--- config.mk ---
export PLATFORM = ihp-sg13g2
export DESIGN_NAME = mc_ctrl_fsm
export DESIGN_NICKNAME = d
export VERILOG_FILES = /design/src/rtl/mc_ctrl_fsm.sv
export SDC_FILE = /design/constraint.sdc
export NUM_CORES = 1
export LEC_CHECK = 0
export BUFFER_PORTS_ARGS = -buffer_cell sg13g2_buf_1
export CELL_PAD_IN_SITES_DETAIL_PLACEMENT = 0
export CELL_PAD_IN_SITES_GLOBAL_PLACEMENT = 1
export CORE_MARGIN = 30
export CORE_UTILIZATION = 37
export CTS_CLUSTER_SIZE = 7
export DETAILED_ROUTE_END_ITERATION = 10
export PLACE_DENSITY_LB_ADDON = 0.1
export RECOVER_POWER = 100
export SYNTH_ARGS = -nofsm -noshare
export SYNTH_HDL_FRONTEND = slang
export SYNTH_SLANG_ARGS = --single-unit
--- constraint.sdc ---
create_clock -name clk -period 1.3 [get_ports clk]
set_input_delay 0.39 -clock clk [delete_from_list [all_inputs] [get_ports clk]]
set_output_delay 0.39 -clock clk [all_outputs]
set_load 0.01 [all_outputs]
--- src/rtl/mc_ctrl_fsm.sv ---
// Multi-cycle MIPS main controller: steps each instruction FETCH->DECODE->EXEC/MEM->WB with a unified memory port.
// Outputs decode combinationally from state; FETCH/MEMRD/MEMWR stall on mem_ready=0.
module mc_ctrl_fsm #(
  parameter int CNT_W = 32
) (
  input  logic             clk,
  input  logic             rst_n,
  input  logic [5:0]       opcode,
  input  logic             jr,
  input  logic             mem_ready,
  output logic             pc_write,
  output logic             pc_write_cond,
  output logic             branch_ne,
  output logic [1:0]       pc_source,
  output logic             i_or_d,
  output logic             mem_read,
  output logic             mem_write,
  output logic             ir_write,
  output logic [1:0]       reg_dst,
  output logic [1:0]       mem_to_reg,
  output logic             reg_write,
  output logic             alu_src_a,
  output logic [1:0]       alu_src_b,
  output logic [3:0]       alu_op,
  output logic [3:0]       state,
  output logic             instr_done,
  output logic             illegal,
  output logic [CNT_W-1:0] retired
);

  localparam logic [3:0] S_FETCH  = 4'd0;
  localparam logic [3:0] S_DECODE = 4'd1;
  localparam logic [3:0] S_MEMADR = 4'd2;
  localparam logic [3:0] S_MEMRD  = 4'd3;
  localparam logic [3:0] S_MEMWB  = 4'd4;
  localparam logic [3:0] S_MEMWR  = 4'd5;
  localparam logic [3:0] S_EXEC   = 4'd6;
  localparam logic [3:0] S_RWB    = 4'd7;
  localparam logic [3:0] S_IEXEC  = 4'd8;
  localparam logic [3:0] S_IWB    = 4'd9;
  localparam logic [3:0] S_BRANCH = 4'd10;
  localparam logic [3:0] S_JUMP   = 4'd11;
  localparam logic [3:0] S_JRS    = 4'd12;

  localparam logic [3:0] AOP_ADD  = 4'b0000;
  localparam logic [3:0] AOP_SUB  = 4'b0001;
  localparam logic [3:0] AOP_RTYP = 4'b0010;
  localparam logic [3:0] AOP_AND  = 4'b0011;
  localparam logic [3:0] AOP_OR   = 4'b0100;
  localparam logic [3:0] AOP_SLT  = 4'b0101;
  localparam logic [3:0] AOP_ADDU = 4'b0110;
  localparam logic [3:0] AOP_SLTU = 4'b0111;
  localparam logic [3:0] AOP_LUI  = 4'b1000;
  localparam logic [3:0] AOP_XORI = 4'b1001;

  localparam logic [5:0] OP_RTYPE = 6'b000000;
  localparam logic [5:0] OP_J     = 6'b000010;
  localparam logic [5:0] OP_JAL   = 6'b000011;
  localparam logic [5:0] OP_BEQ   = 6'b000100;
  localparam logic [5:0] OP_BNE   = 6'b000101;
  localparam logic [5:0] OP_LW    = 6'b100011;
  localparam logic [5:0] OP_SW    = 6'b101011;

  logic [3:0] state_q;
  logic [3:0] next_state;

  assign state = state_q;

  always_comb begin
    next_state    = S_FETCH;
    pc_write      = 1'b0;
    pc_write_cond = 1'b0;
    branch_ne     = 1'b0;
    pc_source     = 2'b00;
    i_or_d        = 1'b0;
    mem_read      = 1'b0;
    mem_write     = 1'b0;
    ir_write      = 1'b0;
    reg_dst       = 2'b00;
    mem_to_reg    = 2'b00;
    reg_write     = 1'b0;
    alu_src_a     = 1'b0;
    alu_src_b     = 2'b00;
    alu_op        = AOP_ADD;
    instr_done    = 1'b0;
    illegal       = 1'b0;

    case (state_q)
      S_FETCH: begin
        mem_read   = 1'b1;
        alu_src_b  = 2'b01;
        ir_write   = mem_ready;
        pc_write   = mem_ready;
        next_state = mem_ready ? S_DECODE : S_FETCH;
      end
      S_DECODE: begin
        // Branch target is computed here while the opcode is being decoded.
        alu_src_b = 2'b11;
        case (opcode)
          OP_RTYPE:       next_state = S_EXEC;
          OP_LW, OP_SW:   next_state = S_MEMADR;
          OP_BEQ, OP_BNE: next_state = S_BRANCH;
          OP_J, OP_JAL:   next_state = S_JUMP;
          6'b001000, 6'b001001, 6'b001010, 6'b001011,
          6'b001100, 6'b001101, 6'b001110, 6'b001111:
                          next_state = S_IEXEC;
          default: begin
            next_state = S_FETCH;
            illegal    = 1'b1;
          end
        endcase
      end
      S_MEMADR: begin
        alu_src_a  = 1'b1;
        alu_src_b  = 2'b10;
        next_state = (opcode == OP_SW) ? S_MEMWR : S_MEMRD;
      end
      S_MEMRD: begin
        mem_read   = 1'b1;
        i_or_d     = 1'b1;
        next_state = mem_ready ? S_MEMWB : S_MEMRD;
      end
      S_MEMWB: begin
        reg_write  = 1'b1;
        mem_to_reg = 2'b01;
        instr_done = 1'b1;
      end
      S_MEMWR: begin
        mem_write  = 1'b1;
        i_or_d     = 1'b1;
        instr_done = mem_ready;
        next_state = mem_ready ? S_FETCH : S_MEMWR;
      end
      S_EXEC: begin
        alu_src_a  = 1'b1;
        alu_op     = AOP_RTYP;
        next_state = jr ? S_JRS : S_RWB;
      end
      S_RWB: begin
        reg_write  = 1'b1;
        reg_dst    = 2'b01;
        instr_done = 1'b1;
      end
      S_IEXEC: begin
        alu_src_a  = 1'b1;
        alu_src_b  = 2'b10;
        next_state = S_IWB;
        case (opcode[2:0])
          3'b000:  alu_op = AOP_ADD;
          3'b001:  alu_op = AOP_ADDU;
          3'b010:  alu_op = AOP_SLT;
          3'b011:  alu_op = AOP_SLTU;
          3'b100:  alu_op = AOP_AND;
          3'b101:  alu_op = AOP_OR;
          3'b110:  alu_op = AOP_XORI;
          default: alu_op = AOP_LUI;
        endcase
      end
      S_IWB: begin
        reg_write  = 1'b1;
        instr_done = 1'b1;
      end
      S_BRANCH: begin
        alu_src_a     = 1'b1;
        alu_op        = AOP_SUB;
        pc_write_cond = 1'b1;
        pc_source     = 2'b01;
        branch_ne     = (opcode == OP_BNE);
        instr_done    = 1'b1;
      end
      S_JUMP: begin
        pc_write   = 1'b1;
        pc_source  = 2'b10;
        instr_done = 1'b1;
        if (opcode == OP_JAL) begin
          reg_write  = 1'b1;
          reg_dst    = 2'b10;
          mem_to_reg = 2'b10;
        end
      end
      S_JRS: begin
        pc_write   = 1'b1;
        pc_source  = 2'b11;
        instr_done = 1'b1;
      end
      default: next_state = S_FETCH;
    endcase

    // Reset masks every control output so the datapath is quiescent while held.
    if (!rst_n) begin
      pc_write      = 1'b0;
      pc_write_cond = 1'b0;
      branch_ne     = 1'b0;
      pc_source     = 2'b00;
      i_or_d        = 1'b0;
      mem_read      = 1'b0;
      mem_write     = 1'b0;
      ir_write      = 1'b0;
      reg_dst       = 2'b00;
      mem_to_reg    = 2'b00;
      reg_write     = 1'b0;
      alu_src_a     = 1'b0;
      alu_src_b     = 2'b00;
      alu_op        = AOP_ADD;
      instr_done    = 1'b0;
      illegal       = 1'b0;
    end
  end

  always_ff @(posedge clk) begin
    if (!rst_n) begin
      state_q <= S_FETCH;
      retired <= '0;
    end else begin
      state_q <= next_state;
      if (instr_done)
        retired <= retired + {{(CNT_W-1){1'b0}}, 1'b1};
    end
  end

endmodule

### Word level (Yosys, flattened, before mapping)

Cells that the tools add are included.

* order comparisons: 0
* bitwise logic cells: 0
* divide/modulo/power cells: 0
* multiplexer cells: 43
* multipliers: 0
* eq/ne operators: 32
* add/sub/neg operators: 1
* shift-type cells: 0
* reduce and logical (&&, ||, !) cells: 15

Operators by type and width (number)
* 4-bit case mux with 7 select lines: 2
* 6-bit by 4-bit == test with 1-bit output (second input constant): 8
* 32-bit by 1-bit adder with 32-bit output (second input constant): 1
* 1-bit 2-to-1 mux: 22
* 4-bit == test (second input constant): 5
* 4-bit case mux with 5 select lines: 1
* 4-bit by 3-bit == test with 1-bit output (second input constant): 4
* 15-bit OR reduction: 1
* 2-bit OR reduction: 7
* 6-bit by 2-bit == test with 1-bit output (second input constant): 2
* 6-bit by 3-bit == test with 1-bit output (second input constant): 2
* 6-bit == test (second input constant): 2
* 2-bit case mux with 3 select lines: 2
* 4-bit case mux with 3 select lines: 1
* 2-bit 2-to-1 mux: 5
* 3-bit == test (second input constant): 3
* 3-bit 2-to-1 mux: 3
* 4-bit by 2-bit == test with 1-bit output (second input constant): 2
* 4-bit 2-to-1 mux: 2
* 2-bit case mux with 2 select lines: 2
* 8-bit OR reduction: 1
* 3-bit by 2-bit == test with 1-bit output (second input constant): 2
* 6-bit logical NOT: 1
* 1-bit case mux with 2 select lines: 3
* other kinds (7): 7

* latch bits: 0
* flip-flop bits (word level): 36
* bits of input ports: 10
* memories: 0
* bits in writable memories: 0
* ROM bits: 0

### Depth between registers and ports, before layout

Gate-level depths: netlist of run 1.

* depth in word-level cells: 5
* mapped depth: 7
* gate-level depth less buffers: 5

### Least setup slack after synthesis of run 1

Ideal clock, no wire load.

* path kind: in2out
* start: input rst_n
* end: output reg_dst[1]
* arrival time: 1.041 ns
* path buffers: 2
* slack: -0.131 ns
* required time: 0.910 ns
* stages on the path: 5
* path through: buf_1 -> nand2_1 -> nor3_1 -> and3_1 -> buf_1

* cells in the longest elaborated chain, start to end: 1

RTL lines
* start, declared: RTL line 7 `input logic rst_n,`
* 2-bit 2-to-1 mux: RTL line 190 `if (!rst_n) begin`
* end, declared: RTL line 19 `output logic [1:0] reg_dst,`

Every way passes these cells.

### Final worst setup path of run 1

* start: register state_q[1] (netlist: state[1])
* end: output pc_write

* cells in the longest elaborated chain, start to end: 4

RTL lines
* start, declared: RTL line 64 `logic [3:0] state_q;`
* start signal, assigned: RTL line 215 `state_q <= next_state;`
* 4-bit == test: RTL line 88 `case (state_q)`
* 2-bit OR reduction (no source line)
* 1-bit case mux with 2 select lines *: RTL line 88
* 1-bit 2-to-1 mux *: RTL line 190
* end, declared: RTL line 11 `output logic pc_write,`

Mark *: on every way between the ends. The rest lies on a longest branch, timed or not.

==> results.txt, run 1 <==
----------------------------------------------------
[Run status]
  Outcome ... complete, but fails checks
  Failing checks ... setup timing

[STA]
  Worst Hold Slack ... between 300 and 400 ps
  Final critical-path setup slack ... -140.5 ps
  Portion of the clock cycle consumed by the worst path in the final layout ... 1.108
  Setup Skew ... roughly 9 ps
  Hold Fails Final Rpt ... 0
  Fmax achieved ... 0.6942 GHz
  Crit path time final ... 1440 ps
  Setup-violating endpoint count in the final report ... 46
  Number of slew-limit violations in the final report ... 0
  Max-slew headroom ... 0.9276
  Unrepaired setup endpoints after global routing ... yes
  Worst Max-Slew Pin Slew ... 181.5 ps
  Max-fanout violation count ... 0

[Power and ir drop]
  Total chip power ... 2319 uW
  IR drop worst, VDD ... 0.007261 V
  Static Leak ... 0.3207 uW
  Power per unit of standard cell area ... approximately 340 mW/mm2

[Clock network]
  Root buffer cell ... buf_4
  Number of clock sinks ... 36
  Total clock buffers created by CTS ... 9
  Clock network latency to the later pin of the worst-skew pair ... between 200 and 250 ps
  H-tree depth reported by CTS ... 3
  Clock transition time at the flip-flop clock pins of the worst setup and hold paths ... 40 ps
  Max Buffers Root-to-Sink ... 2
  TritonCTS clock tree ... built

[Drt]
  Via Count ... 2775
  Via density per instance ... 5.168
  Average routed wire per standard cell ... 21.50 um
  Metal4 Wirelength ... 395 um
  Metal3 Wirelength ... 4.619 mm
  Final routed wirelength across all metal layers ... between 10 and 15 mm
  Detailed-routing iteration count for the pre-antenna-repair pass ... 4
  Number of routed nets with antenna violations ... 0
  Length of routed wiring on Metal2 ... 6.529 mm
  Uppermost routed layer ... Metal4
  Total DRC errors in the routed layout ... 0
  Drt first-iter violations ... ~140

[Placed design]
  Number of port buffers ... 68
  Hpwl dp ... about 9 mm
  Instance area at placement ... 0.005766 mm2
  Final weighted congestion in routability-driven placement ... 0.4977

[Worst setup path]
  Required @ worst endpoint ... a little over 900 ps
  Worst path arrival time ... 1050 ps
  Crit Path Category ... reg2out
  Most common cell type on the critical path ... nor3_2
  Worst reg2reg setup slack ... -130 ps
  Critical path startpoint category ... flip-flop
  Sequence of cells on the critical path ... buf_8 > inv_1 > nor3_2 > nor2_1 > nor3_2 > or2_1 > buf_2
  Slowest-stage cell, CP ... dfrbpq_2
  Crit path capture type ... primary output
  Highest net fanout along the worst path ... 4
  Largest stage delay, worst path ... approximately 230 ps

[Flow run]
  Max cap viols ... 0

[Die]
  Core box area ... ~0.011 mm2
  Tap cell count ... 0
  Height of the chip ... roughly 170 um
  Starting density of the core ... 0.3803
  Die Outline Area ... 0.02836 mm2
  Number of cell rows ... 28
  Width of the die ... 168.4 um
  I/O pin cnt ... 69

[Global routing]
  Aggregate global routing overflow ... 0
  Maximum number of pins on one net before global-route repair ... 9
  Initial antenna violation count ... 0
  Via count of the first global-routing pass ... about 2800
  Overall global routing resource usage ... 0.05470
  Wire length of the first global-routing pass ... 17.76 mm

[Layout]
  Final Util ... 0.5941
  Fraction of layout instances using a drive strength above 1 ... 0.2682
  Final design area excluding fillers ... 0.006791 mm2
  Number of nets at the end of the flow ... 542
  Antenna diodes ... 0
  Relative area change from synthesis to final layout ... 56.22%

[Logic synthesis]
  Part of the Yosys area used for sequential elements ... 0.4057
  Cells after synthesis ... roughly 310
  Cell taking the most area after synthesis ... dfrbpq_1
  Synth Area per Inst ... approximately 14 um2
  Number of library cell types mapped by synthesis ... 29
  Top cells by area, synth ... dfrbpq_1 41%, nor2_1 7.5%, o21ai_1 5.2%
  Post-synthesis register bit count ... 36
  Total number of yosys warnings ... 1
  Area share of the leading cell type in the synthesized netlist ... 0.4057
  Syn Std Cell Area ... 0.004347 mm2

[Hold path]
  Worst min-delay path category ... reg2reg

----------------------------------------------------
-- synthesized netlist by cell type --
master / number
nor2_1: 45
mux2_1: 7
inv_1: 17
and2_1: 9
a21oi_1: 19
or3_1: 12
nand4_1: 18
buf_4: 1
xnor2_1: 2
nor3_1: 16
nand2_1: 21
nand3_1: 14
dfrbpq_1: 36
and4_1: 2
xor2_1: 11
nor4_1: 5
nand2b_1: 3
or3_2: 2
o21ai_1: 25
tiehi: 1
nor4_2: 2
a221oi_1: 1
a22oi_1: 4
or2_1: 6
and3_1: 1
buf_1: 16
nor2b_1: 12
or4_1: 1
a21o_1: 2
-- metal layers --
metal	global-route usage	up-vias
Metal1	-	1523
Metal2	0.1460	1180
Metal3	0.08029	72
Metal4	0	0
Metal5	0	-
-- cells by family (layout without fill, tap and decap cells) --
kind of cell	after synthesis	in the layout	share of synthesized area
buffers and inverters	34	225	0.05134
AND/OR/NAND/NOR	169	169	0.3577
XOR/XNOR	13	13	0.04341
flip-flops	36	36	0.4057
AO/OA/AOI/OAI	51	51	0.1110
multiplexers	7	7	0.02922
other	1	36	0.001670
-- cell usage in the layout, fill, tap and decap left out, types with 14 or more instances in the layout --
cell	netlist	layout
nand4_1	18	18
buf_1	16	127
inv_1	17	17
o21ai_1	25	25
dfrbpq_1	36	31
nor2_1	45	33
tiehi	1	36
nand3_1	14	14
buf_4	1	16
buf_8	0	18
buf_2	0	42
-- state kept, by name, indices dropped and copies added, names as in the netlist --
name and count:
retired 32, state 4
-- final cells by class --
class,count,area [um2]
clock inverter,4,21.77
timing repair buffer,192,1853
multi-input combinational,240,2631
inverter,17,99.79
sequential,36,1773
clock buffer,12,152.4
fill,679,4639
tie,36,261.3
-- repair_timing --
action	4_1_cts	5_1_grt
setup endpoints to repair	28	45
resized for setup	70	60
pin swaps	22	21
setup buffers	25	14
hold buffers	0	0
-- worst max-delay path, delay by kind of cell, from the launching register on --
family	cells	cell delay, ps
flip-flops	1	230
buffers and inverters	3	220
AND/OR/NAND/NOR	4	360
-- power breakdown --
group          switching [uW]  total [uW]  internal [uW]
Combinational             124         239            115
Clock                     286         575            289
Sequential               3.62        1510           1500
-- per-stage QoR --
stage / worst slack, ps / setup TNS (ps) / std cells
2_1_floorplan: -15.18 / -66.07 / 346
3_3_place_gp: -265.0 / -6111 / 491
3_5_place_dp: -250.8 / -6148 / 491
4_1_cts: -132.0 / -2398 / 532
5_1_grt: -224.1 / -6683 / 537
6_report: -140.5 / -3157 / 537
-- path summary, 6_finish.rpt --
path                    start           to  cells past startpoint
setup / recovery     state[1]     pc_write                      7
hold / removal    retired[20]  retired[20]                      2
setup reg to reg     state[1]  retired[18]                     12
hold reg to reg   retired[20]  retired[20]                      2
Note: power is estimated with default switching activity, not from simulation.
==> inputs of run 2 (changes only) <==
--- a/config.mk
+++ b/config.mk
@@ -12,8 +12,10 @@
 export CORE_UTILIZATION = 37
 export CTS_CLUSTER_SIZE = 7
 export DETAILED_ROUTE_END_ITERATION = 10
+export GPL_TIMING_DRIVEN = 0
 export PLACE_DENSITY_LB_ADDON = 0.1
 export RECOVER_POWER = 100
+export SLEW_MARGIN = 0
 export SYNTH_ARGS = -nofsm -noshare
 export SYNTH_HDL_FRONTEND = slang
 export SYNTH_SLANG_ARGS = --single-unit
==> results.txt, run 2 (synthesized netlist as in run 1, its figures left out) <==
----------------------------------------------------
[Global routing]
  Initial antenna violation count ... 0
  Wire length of the first global-routing pass ... 18.74 mm
  Via count of the first global-routing pass ... 2819
  Aggregate global routing overflow ... 0
  Global route hottest layer ... Metal2
  Maximum number of pins on one net before global-route repair ... 9
  Metal2 global-route usage ... 0.1509
  Overall global routing resource usage ... 0.05767
  Metal3 usage in global routing ... 0.08703
  GR Util Metal4 ... 0

[Worst setup path]
  Crit Path Category ... reg2out
  Crit path launch ... state[0]
  Worst path arrival time ... between 1000 and 1500 ps
  Crit path capture type ... primary output
  Required @ worst endpoint ... 910 ps
  Highest net fanout along the worst path ... 4
  Worst r2r src ... state[0]
  Critical path startpoint category ... flip-flop

[Layout]
  Relative area change from synthesis to final layout ... 60.02%
  Combined flip-flop and latch cell area ... 0.001771 mm2
  Post-layout instance count excluding filler cells ... 524
  Biggest register ... retired
  Number of nets at the end of the flow ... 532
  Most used cells in the layout excluding fill and tap cells ... 102 x buf_1, 45 x buf_2, 36 x tiehi
  Antenna diodes ... 0
  Filler cells ... 629
  Area taken by multi-input logic gates ... 0.002593 mm2
  Number of flip-flops in the largest register ... 32
  Fraction of layout instances using a drive strength above 1 ... 0.2805
  Most common cell after layout, fill and taps aside ... buf_1

[STA]
  Hold Fails Final Rpt ... 0
  Max-fanout violation count ... 0
  Worst Max-Slew Pin Slew ... 237.0 ps
  Post-route setup TNS ... -4465 ps
  Fmax achieved ... approximately 0.67 GHz
  Unrepaired setup endpoints after global routing ... yes
  Final critical-path setup slack ... -200.6 ps
  Setup-violating endpoint count in the final report ... 47
  Number of slew-limit violations in the final report ... 0
  Portion of the clock cycle consumed by the worst path in the final layout ... 1.154
  Setup Skew ... 6.943 ps
  Max-slew headroom ... 0.9055
  Crit path time final ... approximately 1500 ps

[Drt]
  Via density per instance ... 5.475
  Via Count ... 2869
  Total DRC errors in the routed layout ... 0
  Average routed wire per standard cell ... 24.32 um
  Detailed-routing iteration count for the pre-antenna-repair pass ... 4
  Number of routed nets with antenna violations ... 0
  Drt first-iter violations ... between 150 and 200
  Final routed wirelength across all metal layers ... approximately 13 mm

[Power and ir drop]
  Power per unit of standard cell area ... 332.7 mW/mm2
  Static Leak ... 0.3249 uW
  Total chip power ... 2314 uW
  IR drop worst, VDD ... 0.003184 V

[Die]
  Die Outline Area ... 0.02836 mm2
  I/O pin cnt ... 69
  Tap cell count ... 0
  Number of cell rows ... 28
  Height of the chip ... between 150 and 200 um
  Core box area ... between 0.01 and 0.015 mm2
  Starting density of the core ... 0.3803
  Width of the die ... 168.4 um

[Placed design]
  Setup slack at placement ... -584.3 ps
  Post-Place Cells ... around 430
  Number of port buffers ... 68
  Final weighted congestion in routability-driven placement ... 0.4979
  Hpwl dp ... 8.623 mm

[Run status]
  Failing checks ... setup timing
  Outcome ... complete, but fails checks

[Clock network]
  H-tree depth reported by CTS ... 3
  Hold buffer count at cts ... 0
  Max Buffers Root-to-Sink ... 2
  Root buffer cell ... buf_4
  Clock network latency to the later pin of the worst-skew pair ... 220 ps
  Clock transition time at the flip-flop clock pins of the worst setup and hold paths ... 40 ps
  Total clock buffers created by CTS ... 9
  TritonCTS clock tree ... built
  Number of clock sinks ... 36

[Hold path]
  Worst min-delay path category ... reg2reg
  Hold Path Origin ... retired[19]

[Flow run]
  Max cap viols ... 0

----------------------------------------------------
## run 2: cell types whose count changed in the layout (fill, tap and decap cells not counted), sizes merged
cell  delta
buf     -13
## run 2: final timing paths
kind | endpoint | cells after the start | slack [ps]
setup / recovery | alu_op[0] | 8 | -200
hold / removal | retired[19] | 2 | 330
hold reg to reg | retired[19] | 2 | 330
setup reg to reg | retired[20] | 11 | -100
## run 2: repair_timing
| action | CTS | global route |
|---|---|---|
| resized for setup | 135 | 45 |
| setup endpoints to repair | 54 | 54 |
| pin swaps | 35 | 29 |
| setup buffers | 67 | 29 |
## run 2: cell type report
class / count / share of cell area
inverter: 17 / 0.01669
clock buffer: 9 / 0.01878
sequential: 36 / 0.2546
clock inverter: 4 / 0.003130
timing repair buffer: 166 / 0.2621
multi-input combinational: 240 / 0.3727
buffer: 16 / 0.03443
tie: 36 / 0.03756
## run 2: critical path: stages, from the launching register on
cell and delay, ps:
dfrbpq_2 210, buf_8 90, buf_16 70, nor2_2 90, nand2_2 60, or2_1 140, buf_1 80, o21ai_1 40
buf_2 110
## run 2: per-layer routing
metal / vias to the layer above / routed length (um)
Metal5: - / 0
Metal4: 0 / 387
Metal3: 76 / 5037
Metal2: 1285 / 7319
Metal1: 1508 / -
## run 2: report_power, final
part,total [uW],switching (uW),internal [uW]
clock network,532,269,263
logic,276,134,142
registers,1510,4.29,1500
## run 2: stage by stage
step | cell area [um2] | hold WS (ps) | utilization
after global placement | 5144 | 312.4 | 0.4500
after global routing | 6956 | 351.0 | 0.6086
after CTS | 6619 | 329.0 | 0.5790
after floorplan | 4650 | 324.5 | -
final | 6956 | 327.4 | 0.6086
after detailed placement | 5231 | 320.1 | 0.4576
==> inputs of run 3 (changes only) <==
--- a/config.mk
+++ b/config.mk
@@ -15,6 +15,7 @@
 export GPL_TIMING_DRIVEN = 0
 export PLACE_DENSITY_LB_ADDON = 0.1
 export RECOVER_POWER = 100
+export SETUP_SLACK_MARGIN = 0.3
 export SLEW_MARGIN = 0
 export SYNTH_ARGS = -nofsm -noshare
 export SYNTH_HDL_FRONTEND = slang
==> results.txt, run 3 (synthesized netlist as in run 1, its figures left out) <==
----------------------------------------------------
[Run status]
  Outcome ... complete, but fails checks
  Failing checks ... setup timing

[Power and ir drop]
  Power per unit of standard cell area ... just over 300 mW/mm2
  IR drop worst, VDD ... 0.003252 V
  Static Leak ... ~0.30 uW

[Drt]
  Average routed wire per standard cell ... 24.98 um
  Drt first-iter violations ... 167
  Metal3 Wirelength ... 5.630 mm
  Detailed-routing iteration count for the pre-antenna-repair pass ... 4
  Metal4 Wirelength ... ~630 um
  Number of routed nets with antenna violations ... 0
  Final routed wirelength across all metal layers ... 14.04 mm
  Via density per instance ... 5.498
  Uppermost routed layer ... Metal5
  Via Count ... 3090
  Total DRC errors in the routed layout ... 0
  Length of routed wiring on Metal2 ... 7.772 mm

[Worst setup path]
  Worst path arrival time ... 1160 ps
  Instance count on the critical path ... 7
  Worst-case reg-to-reg path depth ... 13
  Crit Path Category ... reg2out
  Worst r2r src ... state[0]
  Worst reg2reg setup slack ... -240 ps
  Highest net fanout along the worst path ... 3
  Required @ worst endpoint ... between 900 and 1000 ps
  Destination of the worst register-to-register timing path ... state[2]
  Crit path capture type ... primary output
  CP delay by family, top ... buffers and inverters
  Sequence of cells on the critical path ... buf_8 > buf_1 > o21ai_1 > buf_1 > inv_2 > nor3_2 > buf_2
  Critical path buffer and inverter count ... 5
  Most common cell type on the critical path ... buf_1
  Largest stage delay, worst path ... 220 ps
  Critical path startpoint category ... flip-flop
  Slowest-stage cell, CP ... dfrbpq_2

[Global routing]
  Overall global routing resource usage ... 0.06175
  Via count of the first global-routing pass ... 2952
  Initial antenna violation count ... 0
  Aggregate global routing overflow ... 0
  Maximum number of pins on one net before global-route repair ... 9
  Wire length of the first global-routing pass ... 19.89 mm

[Clock network]
  Root buffer cell ... buf_4
  Max Buffers Root-to-Sink ... 2
  Number of clock sinks ... 36
  Clock transition time at the flip-flop clock pins of the worst setup and hold paths ... 50 ps
  Clock network latency to the later pin of the worst-skew pair ... 230 ps
  Total clock buffers created by CTS ... 9
  H-tree depth reported by CTS ... 3
  TritonCTS clock tree ... built

[Hold path]
  Hold Path Sink ... retired[19]
  Hold Path Origin ... retired[19]
  Hold path depth ... 2
  Worst min-delay path category ... reg2reg

[Die]
  Width of the die ... ~170 um
  I/O pin cnt ... 69
  Starting density of the core ... 0.3803
  Core box area ... 0.01143 mm2
  Height of the chip ... around 170 um
  Die Outline Area ... 0.02836 mm2
  Tap cell count ... 0
  Number of cell rows ... 28

[Layout]
  Fraction of layout instances using a drive strength above 1 ... 0.3363
  Number of nets at the end of the flow ... 567
  Relative area change from synthesis to final layout ... 79.51%
  Most used cells in the layout excluding fill and tap cells ... 114 x buf_1, 54 x buf_2, 36 x tiehi
  Biggest register ... retired
  Antenna diodes ... 0
  Post-layout instance count excluding filler cells ... 562
  Final design area excluding fillers ... 0.007804 mm2
  Number of flip-flops in the largest register ... 32
  Most common cell after layout, fill and taps aside ... buf_1

[STA]
  Final critical-path setup slack ... -254.5 ps
  Setup-violating endpoint count in the final report ... 59
  Fmax achieved ... 0.6433 GHz
  Crit path time final ... 1555 ps
  Portion of the clock cycle consumed by the worst path in the final layout ... 1.196
  Number of slew-limit violations in the final report ... 0
  Hold Fails Final Rpt ... 0
  Post-route setup TNS ... -8641 ps
  Unrepaired setup endpoints after global routing ... yes
  Max-slew headroom ... 0.8961
  Max-fanout violation count ... 0
  Worst Max-Slew Pin Slew ... 260.6 ps
  Setup Skew ... roughly 7.3 ps

[Placed design]
  Instance area at placement ... 0.005547 mm2
  Post-Place Cells ... between 400 and 500
  Final weighted congestion in routability-driven placement ... 0.5029
  Hpwl dp ... 8.983 mm
  Number of port buffers ... 68

[Flow run]
  Max cap viols ... 0

----------------------------------------------------
-- run 3: cell count changes in the layout (fill, tap and decap cells not counted), sizes merged --
cell  before  now
buf      191  229
-- run 3: worst reg2reg max path, stage by stage, from the launching register on --
cell      delay (ps)
dfrbpq_2         220
buf_8             90
buf_1             70
o21ai_1          200
buf_1            120
buf_1             60
buf_1             60
buf_1             60
buf_1             70
buf_1             70
buf_2             80
o21ai_1           60
or2_2            180
a21oi_2           70
-- run 3: final cells by class --
class	count	area, um2
buffer	17	310.3
clock buffer	12	152.4
clock inverter	4	21.77
fill	563	3627
inverter	17	141.5
multi-input combinational	240	2647
sequential	36	1776
tie	36	261.3
timing repair buffer	200	2493
-- run 3: timing repair --
| action | in CTS | in global routing |
|---|---|---|
| pin swaps | 45 | 37 |
| hold buffers | 0 | 0 |
| resized for setup | 123 | 68 |
| setup endpoints to repair | 63 | 77 |
| setup buffers | 87 | 33 |
-- run 3: stage by stage --
stage	hold slack [ps]	util	worst slack, ps	total power (uW)
2_1_floorplan	310.5	-	-10.22	1633
3_3_place_gp	309.9	0.4776	-451.3	1690
3_5_place_dp	320.1	0.4852	-688.5	1698
4_1_cts	328.7	0.6237	-233.3	2364
5_1_grt	360.7	0.6827	-330.4	2488
6_report	334.5	0.6827	-254.5	2399
-- run 3: per-layer routing --
metal / vias up / track usage
Metal3: 100 / 0.09302
Metal4: 2 / 0.0007883
Metal2: 1413 / 0.1610
Metal1: 1575 / -
Metal5: - / 0
-- run 3: worst max path at each step --
stage / to / startpoint / slack, ps
5_1_grt: alu_op[0] / state[2] / -330
4_1_cts: reg_write / state[2] / -230
6_report: alu_src_b[1] / state[0] / -250
2_1_floorplan: reg_dst[1] / opcode[1] / -10
3_5_place_dp: reg_dst[1] / rst_n / -690
3_3_place_gp: branch_ne / rst_n / -450
-- run 3: power by group --
part / switching, uW / internal (uW) / total (uW)
Combinational: 150 / 177 / 327
Sequential: 5.04 / 1500 / 1510
Clock: 277 / 289 / 566
